File: src/rtl/riscv_ctrl_pkg.sv
// riscv_ctrl_pkg: shared pipeline-control types and defaults
package riscv_ctrl_pkg;
   typedef enum logic [1:0] {RUN, FLUSH, MEM_WAIT} hz_state_t;
   localparam int FLUSH_CYCLES_DEF = 1;
endpackage

File: src/rtl/load_use_detector.sv
// load_use_detector: flags an ID source register produced by a load in EX (x0 never hazards)
module load_use_detector (
   input  logic [4:0] id_rs1,
   input  logic [4:0] id_rs2,
   input  logic       id_uses_rs2,
   input  logic [4:0] ex_rd,
   input  logic       ex_memory_read,
   output logic       load_use
);
   assign load_use = ex_memory_read && ex_rd != 5'd0 &&
                     (ex_rd == id_rs1 || (id_uses_rs2 && ex_rd == id_rs2));
endmodule

File: src/rtl/hazard_controller.sv
// hazard_controller: load-use stalls, data-memory freeze and branch-flush sequencing
// Optional HAZARD_PERF_CNT_EN adds the saturating stall_cycles counter.
module hazard_controller
   import riscv_ctrl_pkg::*;
#(
   parameter int FLUSH_CYCLES = FLUSH_CYCLES_DEF,
   parameter int CNT_W        = 32
) (
   input  logic             clk,
   input  logic             reset,
   input  logic [4:0]       id_rs1,
   input  logic [4:0]       id_rs2,
   input  logic             id_uses_rs2,
   input  logic [4:0]       ex_rd,
   input  logic             ex_memory_read,
   input  logic             ex_branch_taken,
   input  logic             mem_req,
   input  logic             mem_ready,
   output logic             pc_write,
   output logic             ifid_write,
   output logic             ifid_flush,
   output logic             hazard_mux_enable,
`ifdef HAZARD_PERF_CNT_EN
   output logic             pipe_hold,
   output logic [CNT_W-1:0] stall_cycles
`else
   output logic             pipe_hold
`endif
);
   hz_state_t state, state_nxt;
   logic [1:0] cnt, cnt_nxt;
   logic       load_use, wait_mem, flushing;

   if (FLUSH_CYCLES < 1 || FLUSH_CYCLES > 3 || CNT_W < 1) begin : g_bad_param
      $error("hazard_controller: illegal FLUSH_CYCLES or CNT_W");
   end

   load_use_detector u_lud (
      .id_rs1         (id_rs1),
      .id_rs2         (id_rs2),
      .id_uses_rs2    (id_uses_rs2),
      .ex_rd          (ex_rd),
      .ex_memory_read (ex_memory_read),
      .load_use       (load_use)
   );

   // A nonzero counter marks an interrupted flush, so MEM_WAIT knows where to resume.
   assign wait_mem = state == MEM_WAIT ? !mem_ready : mem_req && !mem_ready;
   assign flushing = state == FLUSH || (state == MEM_WAIT && cnt != 2'd0);

   always_comb begin
      state_nxt         = RUN;
      cnt_nxt           = cnt;
      pc_write          = 1'b1;
      ifid_write        = 1'b1;
      ifid_flush        = 1'b0;
      hazard_mux_enable = 1'b0;
      pipe_hold         = 1'b0;
      if (reset) begin
         pc_write          = 1'b0;
         ifid_write        = 1'b0;
         ifid_flush        = 1'b1;
         hazard_mux_enable = 1'b1;
         cnt_nxt           = 2'd0;
      end else if (wait_mem) begin
         pc_write   = 1'b0;
         ifid_write = 1'b0;
         pipe_hold  = 1'b1;
         state_nxt  = MEM_WAIT;
      end else if (flushing) begin
         ifid_flush = 1'b1;
         cnt_nxt    = cnt - 2'd1;
         state_nxt  = cnt == 2'd1 ? RUN : FLUSH;
      end else if (ex_branch_taken) begin
         ifid_flush        = 1'b1;
         hazard_mux_enable = 1'b1;
         cnt_nxt           = 2'(FLUSH_CYCLES);
         state_nxt         = FLUSH;
      end else if (load_use) begin
         pc_write          = 1'b0;
         ifid_write        = 1'b0;
         hazard_mux_enable = 1'b1;
      end
   end

   always_ff @(posedge clk) begin
      if (reset) begin
         state <= RUN;
         cnt   <= 2'd0;
      end else begin
         state <= state_nxt;
         cnt   <= cnt_nxt;
      end
   end

`ifdef HAZARD_PERF_CNT_EN
   always_ff @(posedge clk) begin
      if (reset) stall_cycles <= '0;
      else if (!pc_write && stall_cycles != '1) stall_cycles <= stall_cycles + CNT_W'(1);
   end
`endif
endmodule

File: config.mk
export PLATFORM = asap7
export DESIGN_NAME = hazard_controller
export DESIGN_NICKNAME = d
export VERILOG_FILES = /design/src/rtl/riscv_ctrl_pkg.sv /design/src/rtl/load_use_detector.sv /design/src/rtl/hazard_controller.sv
export SDC_FILE = /design/constraint.sdc
export NUM_CORES = 1
export LEC_CHECK = 0
export ABC_AREA = 0
export ABC_CLOCK_PERIOD_IN_PS = 200
export BUFFER_PORTS_ARGS = -buffer_cell BUFx2_ASAP7_75t_R
export CAP_MARGIN = 20
export CORE_MARGIN = 1.5
export CORE_UTILIZATION = 35
export CORNER = BC
export CTS_CLUSTER_DIAMETER = 30
export DETAILED_ROUTE_END_ITERATION = 7
export PLACE_DENSITY = 0.65
export REMOVE_ABC_BUFFERS = 1
export SLEW_MARGIN = 20
export SYNTH_ARGS = -nofsm -noshare
export SYNTH_HDL_FRONTEND = slang
export SYNTH_SLANG_ARGS = --single-unit
export TNS_END_PERCENT = 100
File: constraint.sdc
# times in ps, capacitances in fF
create_clock -name clk -period 200 [get_ports clk]
set_input_delay 40 -clock clk [delete_from_list [all_inputs] [get_ports clk]]
set_output_delay 40 -clock clk [all_outputs]
set_load 1 [all_outputs]
==> results.txt, run 1 <==
----------------------------------------------------
[Drt]
  Initial DRC count ... 1
  Vias post-DR ... about 610
  Detail Route Antenna Nets ... 0
  Drt pass-1 iters ... 2
  Drt drc ... 0
  Routed wire length ... approximately 150 um
  Vias per Instance ... between 5 and 6
  WL/cell ... 1.28 um

[Setup path]
  Launching element type of the critical path ... input port
  Worst setup EP type ... output port
  Data arrival time at the worst-slack endpoint ... 159 ps
  Worst Path Max Fanout ... 2
  CP required ... between 150 and 200 ps
  Class of the most critical setup path ... input port to output port
  Slack of the worst reg-to-reg path ... a little under 30 ps

[STA]
  Final worst-path cycle share ... between 90% and 100%
  Setup repair after global routing missed its margin ... true
  Post-route clock skew ... approximately 0.91 ps
  Number of failing hold endpoints at the final stage ... 0
  Setup TNS Final ... 0 ps
  Max Slew Vio Count ... 0
  # setup viols final ... 0
  Max Fclk ... roughly 5000 MHz
  Relative slew slack ... about nine tenths
  Slew @ Worst Pin ... ~30 ps
  Final-layout worst hold slack ... approximately 25 ps
  Tmin final ... slightly below 200 ps

[Synthesis]
  Post-synth cell types ... 23
  Post-Synthesis Cells ... 51
  Synthesized area divided by synthesized cell count ... 0.124 um2
  Flops & latches, synth ... 4
  Syn Std Cell Area ... approximately 6.3 um2
  Area share of the largest cell type after synthesis ... between 20% and 30%
  Cell types with the largest area share after synthesis ... XNOR2x2 20%, DFFHQNx1 19%, NAND2x1 6.9%
  Sequential-to-total area share from yosys stat ... between 10% and 20%
  Cell type contributing the most total cell area after synthesis ... XNOR2x2
  Yosys warning total ... 1

[Floorplan]
  Num ports ... 27
  Width of the die ... between 7 and 8 um
  Overall die area ... 52.4 um2
  Chip height ... 7.24 um
  Effective utilization at floorplan ... between 30 and 40%
  Core ar. ... 17.1 um2
  Standard-cell row count ... 15

[Global routing]
  Global routing usage summed across all routing layers ... under 10%
  Pin count of the biggest net entering global routing ... 7
  Vias in the first global route ... between 600 and 700
  First-pass GRT wire length ... around 230 um
  Global-route congestion overflow total ... 0

[Pwr]
  Total chip power ... about 0.13 mW
  Power per standard cell area ... 12,400 nW/um2
  Peak supply drop ... 2740 uV
  Leak Pwr ... about 7.3 nW

[Clock network]
  Buffer type at the clock tree root ... BUFx2
  Maximum root-to-sink buffer count ... 2
  # hold bufs at CTS ... 0
  Clock H-tree levels ... 1
  CTS tree ... built
  Source-to-sink clock delay at the later pin of the worst-skew pair ... 25 ps
  Clock buffer count from CTS ... 3
  Clock transition time at the flip-flop clock pins of the worst setup and hold paths ... 8 ps
  Clock Sinks ... 4

[Cells and area]
  Commonest non-fill, non-tap cell in the layout ... BUFx2
  Final cell count without fillers ... 117
  Synth-to-Final Area Change ... 70.6%
  Most frequent cells in the layout ... 16 x BUFx2, 13 x BUFx3, 8 x XNOR2x2, 6 x INVx1, 6 x BUFx6f
  Diode count ... 0
  Share of final-layout standard cells stronger than drive strength 1 ... between 60% and 70%
  Layout net count ... approximately 110

[Placed design]
  HPWL after detailed placement ... 130 um
  # port buffers ... 26
  Cell total after placement ... roughly 110
  Final weighted congestion of routability-driven global placement ... ~0.47

[Run]
  Number of max-cap violations ... 0

[Min path]
  Type of the worst min-delay path ... input port to flop

[Outcome]
  Status ... complete, no violations

----------------------------------------------------
-- cells in the mapped netlist, drive strengths merged --
cell	n
AOI211	1
INV	7
AND2	2
AO31	1
DFFHQN	4
XOR2	1
AO21	4
XNOR2	8
NAND2	5
OA21	1
OR2	1
BUF	1
AOI221	1
AND4	2
AO32	2
AND5	1
OR3	1
AOI21	2
OA211	2
OR4	1
AND3	3
-- kinds of logic (layout without fill, tap and decap cells) --
logic type / after synthesis / after routing / share of synthesized area (%)
compound gates: 14 / 14 / 28.2
simple gates: 16 / 16 / 24.3
flops: 4 / 4 / 18.5
buf+inv: 8 / 44 / 6.02
xor+xnor: 9 / 9 / 22.9
-- state kept, by name (all words and copies together) (netlist names) --
name   flops
state      2
cnt        2
-- worst max-delay path: stages --
cell and delay [ps]:
BUFx2 11, XNOR2x2 23, OA211x2 27, AO31x2 15
AO21x1 15, AO21x1 14, BUFx3 13
-- through the flow --
step           setup WS, ps  instance area [um2]  util (%)
2_1_floorplan          24.5                 6.23         -
4_1_cts             0.00114                 10.4      61.0
6_report               1.33                 10.7      63.0
3_3_place_gp          -3.72                 9.26      54.3
3_5_place_dp          -4.86                 9.26      54.3
5_1_grt               -2.17                 10.7      63.0
-- power by group --
group	internal [mW]	leakage (nW)	switching [mW]
combinational	0.0432	6.53	0.0232
sequential	0.0334	0.645	0.00178
clock	0.0197	0.130	0.0123
-- worst paths after layout --
kind,startpoint,endpoint,depth (start not counted)
setup / recovery,id_rs2[2],hazard_mux_enable,7
hold / removal,reset,state[0],2
setup reg to reg,state[0],cnt[1],6
hold reg to reg,cnt[1],state[0],2
-- final cells by class --
| type | instances | area [um2] |
|---|---|---|
| Clock buffer | 3 | 0.219 |
| Fill cell | 107 | 6.31 |
| Inverter | 7 | 0.321 |
| Multi-Input combinational cell | 39 | 4.83 |
| Sequential cell | 4 | 1.17 |
| Tap cell | 30 | 0.875 |
| Timing Repair Buffer | 34 | 3.34 |
-- timing repair --
action	in CTS	in global routing
pin swaps	11	8
resized for setup	22	10
setup buffers	4	1
setup endpoints to repair	4	4
-- layer usage --
| layer | up-vias | track usage [%] | wire length, um |
|---|---|---|---|
| M2 | 307 | 6.81 | 60 |
| M4 | 12 | 2.19 | 16 |
| M5 | 0 | 2.72 | 16 |
| M7 | - | 0 | 0 |
| M3 | 38 | 5.87 | 56 |
| M1 | 254 | - | - |
| M6 | 0 | 0 | 0 |
No activity file was read; power rests on OpenSTA's default activity.
==> run 2: changes to the inputs <==
SETUP_SLACK_MARGIN = 10.0   (was unset)
==> results.txt, run 2 (synthesis gave the netlist of run 1 again) <==
----------------------------------------------------
[STA]
  Setup repair after global routing missed its margin ... true
  Post-route clock skew ... roughly 0.92 ps
  Final-layout worst hold slack ... 24.7 ps
  Tmin final ... ~200 ps
  Max Slew Vio Count ... 0
  Slew @ Worst Pin ... roughly 31 ps
  Max Fclk ... just over 5000 MHz
  Number of failing hold endpoints at the final stage ... 0
  Relative slew slack ... 90.3%
  Final worst-path cycle share ... 99.3%
  # setup viols final ... 0

[Cells and area]
  Filler cells ... roughly 110
  Commonest non-fill, non-tap cell in the layout ... BUFx2
  Layout net count ... 111
  Synth-to-Final Area Change ... 70.6%
  Share of final-layout standard cells stronger than drive strength 1 ... approximately 66%
  Registers with the most flip-flops ... cnt (2), state (2)
  Most frequent cells in the layout ... 16 x BUFx2, 13 x BUFx3, 8 x XNOR2x2, 6 x INVx1, 6 x BUFx6f
  Final Util ... 63.0%
  Diode count ... 0
  Final cell count without fillers ... approximately 120

[Clock network]
  Clock Sinks ... 4
  CTS tree ... built
  Clock buffer count from CTS ... 3
  Clock transition time at the flip-flop clock pins of the worst setup and hold paths ... about 7.5 ps
  Buffer type at the clock tree root ... BUFx2
  Source-to-sink clock delay at the later pin of the worst-skew pair ... ~25 ps
  Maximum root-to-sink buffer count ... 2
  Clock H-tree levels ... 1

[Drt]
  Initial DRC count ... 5
  Routed wire length ... ~150 um
  WL/cell ... roughly 1.3 um
  Detail Route Antenna Nets ... 0
  Vias post-DR ... 606
  Drt pass-1 iters ... 2
  Drt drc ... 0
  Vias per Instance ... between 5 and 6

[Global routing]
  Global-route congestion overflow total ... 0
  Pin count of the biggest net entering global routing ... 7
  First-pass GRT wire length ... around 230 um
  Global routing usage summed across all routing layers ... around 3.5%
  Vias in the first global route ... slightly above 600

[Pwr]
  Part of the power in registers ... 26.3%
  Pint ... around 0.096 mW
  Leak Pwr ... 7.30 nW
  Power per standard cell area ... between 10,000 and 15,000 nW/um2
  Switching power of the nets ... about 0.037 mW
  Clock network power share ... between 20% and 30%
  Total chip power ... between 0.1 and 0.15 mW
  Share of total power consumed by net switching ... between 20% and 30%
  Fraction of power consumed by combinational cells ... around half
  Peak supply drop ... roughly 2700 uV

[Setup path]
  Class of the most critical setup path ... input port to output port
  Data arrival time at the worst-slack endpoint ... 159 ps
  Worst setup EP type ... output port
  Worst Path Max Fanout ... 2
  CP required ... around 160 ps
  Launching element type of the critical path ... input port

[Placed design]
  Final weighted congestion of routability-driven global placement ... about 0.47
  # port buffers ... 26
  Cell total after placement ... about 110
  HPWL after detailed placement ... roughly 130 um

[Floorplan]
  Width of the die ... approximately 7.2 um
  Effective utilization at floorplan ... ~37%
  Chip height ... ~7.2 um
  Overall die area ... 52.4 um2
  Standard-cell row count ... 15
  Core ar. ... 17.1 um2
  Num ports ... 27

[Run]
  Number of max-cap violations ... 0

[Outcome]
  Status ... complete, no violations

[Min path]
  Type of the worst min-delay path ... input port to flop

----------------------------------------------------
[run 2: cell counts in the layout (fill, tap and decap cells not counted)]
Identical to the previous run, type by type.
[run 2: stage by stage]
stage | area (um2) | worst slack (ps) | TNS, ps
after detailed placement | 9.26 | -4.86 | -4.86
final | 10.7 | 1.37 | 0
after floorplan | 6.23 | 24.5 | 0
after global routing | 10.7 | -2.17 | -6.42
after global placement | 9.26 | -3.72 | -3.72
after CTS | 10.4 | 0.0722 | 0
[run 2: area by class of cell]
type                    count  area (um2)  area share [%]
multi-input cells          39        4.83            44.9
inverters                   7       0.321            2.99
clock buffers               3       0.219            2.04
flip-flops and latches      4        1.17            10.9
repair buffers             34        3.34            31.1
well taps                  30       0.875            8.14
[run 2: worst paths after layout]
| check | start | to | slack (ps) | depth (start not counted) |
|---|---|---|---|---|
| worst min register to register | cnt[1] | state[0] | 52 | 2 |
| worst max-delay path | id_rs1[1] | hazard_mux_enable | 1 | 7 |
| worst max register to register | state[0] | cnt[1] | 29 | 6 |
| worst min-delay path | reset | state[0] | 25 | 2 |
[run 2: critical path, cell delays in order]
cell and delay [ps]:
BUFx6f 9, XNOR2x2 20, AND5x1 30, AO31x2 20
AO21x1 13, AO21x1 13, BUFx3 12
[run 2: power by group through the flow]
stage          clock network [mW]  logic, mW  registers (mW)
2_1_floorplan                   0     0.0345          0.0366
3_3_place_gp                    0     0.0544          0.0361
3_5_place_dp                    0     0.0545          0.0361
4_1_cts                    0.0321     0.0632          0.0352
5_1_grt                    0.0337     0.0688          0.0353
6_report                   0.0320     0.0665          0.0352
[run 2: timing repair]
| action | in CTS | in global routing |
|---|---|---|
| resized for setup | 22 | 10 |
| setup endpoints to repair | 4 | 4 |
| hold buffers | 0 | 0 |
| pin swaps | 12 | 7 |
| setup buffers | 4 | 1 |
[run 2: layer usage]
layer	routed length, um	part of all wire, %	GRT usage [%]
M4	18	12	2.19
M5	16	11	2.72
M3	55	37	5.87
M6	0	0	0
M7	0	0	0
M2	58	39	6.81
==> run 3: changes to the inputs <==
CORE_AREA = 1.5 1.5 5.6 5.8   (was unset)
CORE_MARGIN = unset   (was 1.5)
CORE_UTILIZATION = unset   (was 35)
CTS_BUF_LIST = BUFx8_ASAP7_75t_R   (was unset)
DIE_AREA = 0 0 7.1 7.3   (was unset)
PLACE_DENSITY = 0.7   (was 0.65)
==> results.txt, run 3 (synthesis gave the netlist of run 1 again) <==
----------------------------------------------------
[Floorplan]
  Standard-cell row count ... 15
  Core ar. ... 16.4 um2
  Num ports ... 27
  Width of the die ... slightly above 7 um
  Overall die area ... roughly 52 um2
  Effective utilization at floorplan ... approximately two fifths
  Chip height ... about 7.3 um

[Min path]
  Type of the worst min-delay path ... input port to flop

[Clock network]
  # hold bufs at CTS ... 0
  Clock transition time at the flip-flop clock pins of the worst setup and hold paths ... approximately 6.5 ps
  Buffer type at the clock tree root ... BUFx8
  Clock Sinks ... 4
  Maximum root-to-sink buffer count ... 2
  Source-to-sink clock delay at the later pin of the worst-skew pair ... 30 ps
  CTS tree ... built
  Clock buffer count from CTS ... 3
  Clock H-tree levels ... 1

[Drt]
  Detail Route Antenna Nets ... 0
  Drt pass-1 iters ... 2
  Initial DRC count ... 8
  WL/cell ... ~1.4 um
  Vias post-DR ... around 610
  Routed wire length ... around 160 um
  Vias per Instance ... ~5.2
  Drt drc ... 0

[Pwr]
  Power per standard cell area ... about 17,000 nW/um2
  Peak supply drop ... 5240 uV
  Total chip power ... ~0.18 mW
  Leak Pwr ... around 7.3 nW

[Cells and area]
  Final cell count without fillers ... ~120
  Most frequent cells in the layout ... 17 x BUFx2, 11 x BUFx3, 8 x XNOR2x2, 6 x INVx1
  Registers with the most flip-flops ... cnt (2), state (2)
  Synth-to-Final Area Change ... 72.2%
  Final design area excluding fillers ... roughly 11 um2
  Commonest non-fill, non-tap cell in the layout ... BUFx2
  Share of final-layout standard cells stronger than drive strength 1 ... approximately 66%
  Layout net count ... approximately 110
  Diode count ... 0

[Global routing]
  Global-route congestion overflow total ... 0
  First-pass GRT wire length ... ~260 um
  Vias in the first global route ... 640
  Pin count of the biggest net entering global routing ... 7
  Global routing usage summed across all routing layers ... under 10%

[STA]
  Setup ws final ... -3.47 ps
  Final worst-path cycle share ... 102%
  # setup viols final ... 4
  Setup repair after global routing missed its margin ... true
  Tmin final ... 203 ps
  Post-route clock skew ... ~0.34 ps
  Relative slew slack ... approximately nine tenths
  Max Fclk ... approximately 5000 MHz
  Slew @ Worst Pin ... about 33 ps
  Max Slew Vio Count ... 0
  Number of failing hold endpoints at the final stage ... 0

[Setup path]
  Class of the most critical setup path ... flop to output port
  Launching element type of the critical path ... flop
  Worst setup EP type ... output port
  CP required ... 160 ps
  Worst Path Max Fanout ... 3
  Data arrival time at the worst-slack endpoint ... 163 ps

[Placed design]
  Final weighted congestion of routability-driven global placement ... 0.464
  Cell total after placement ... approximately 110
  HPWL after detailed placement ... 127 um
  Cell area after placement ... slightly above 9 um2
  # port buffers ... 26
  Dpl ws ... -4.76 ps

[Run]
  Number of max-cap violations ... 0

[Outcome]
  Status ... complete, but fails checks
  Violated checks ... setup timing

----------------------------------------------------
## run 3: cell count changes in the layout (fill, tap and decap cells not counted)
cell / change
BUFx4f: +1
BUFx6f: -3
BUFx3: -2
BUFx8: +3
BUFx2: +1
## run 3: layout make-up
type,count,area [um2]
clock buffer,3,0.525
fill,90,5.55
inverter,7,0.321
multi-input combinational,39,4.83
sequential,4,1.17
tap,30,0.875
timing repair buffer,34,3.13
## run 3: worst max-delay path: stages (launching register included)
cell      delay (ps)
DFFHQNx1          44
INVx2             12
OR3x1             26
AO32x2            28
NAND2x1            9
BUFx3             14
## run 3: final timing paths
path,startpoint,endpoint,slack [ps],depth (start not counted)
worst max register to register,state[0],cnt[1],29,6
worst max-delay path,state[0],ifid_flush,-3,5
worst min-delay path,reset,state[0],21,2
worst min register to register,cnt[1],state[0],55,2
## run 3: power by group
group	internal [mW]	switching (mW)	total (mW)
logic	0.0410	0.0233	0.0643
registers	0.0335	0.00188	0.0354
clock network	0.0673	0.0137	0.0811
## run 3: routing by layer
metal | part of all wire, % | track usage (%) | vias up | wire, um
M5 | 12 | 2.63 | 0 | 19
M3 | 43 | 7.69 | 41 | 68
M4 | 8.8 | 2.11 | 18 | 14
M6 | 0 | 0 | 0 | 0
M1 | - | - | 254 | -
M2 | 35 | 7.08 | 296 | 56
M7 | 0 | 0 | - | 0
## run 3: what timing repair did
| action | CTS | global route |
|---|---|---|
| gates cloned | 0 | 0 |
| endpoints found under the setup margin | 4 | 4 |
| pin swaps | 10 | 7 |
| setup buffers | 3 | 2 |
| gates resized for setup | 22 | 1 |
## run 3: metrics by stage
step | setup TNS (ps) | hold WS [ps] | util, %
6_report | -7.83 | 20.8 | 66.1
5_1_grt | -28.8 | 21.0 | 66.1
4_1_cts | -8.05 | 20.8 | 64.7
3_5_place_dp | -4.76 | 45.9 | 56.4
3_3_place_gp | -3.50 | 45.9 | 56.4
2_1_floorplan | 0 | 35.3 | -
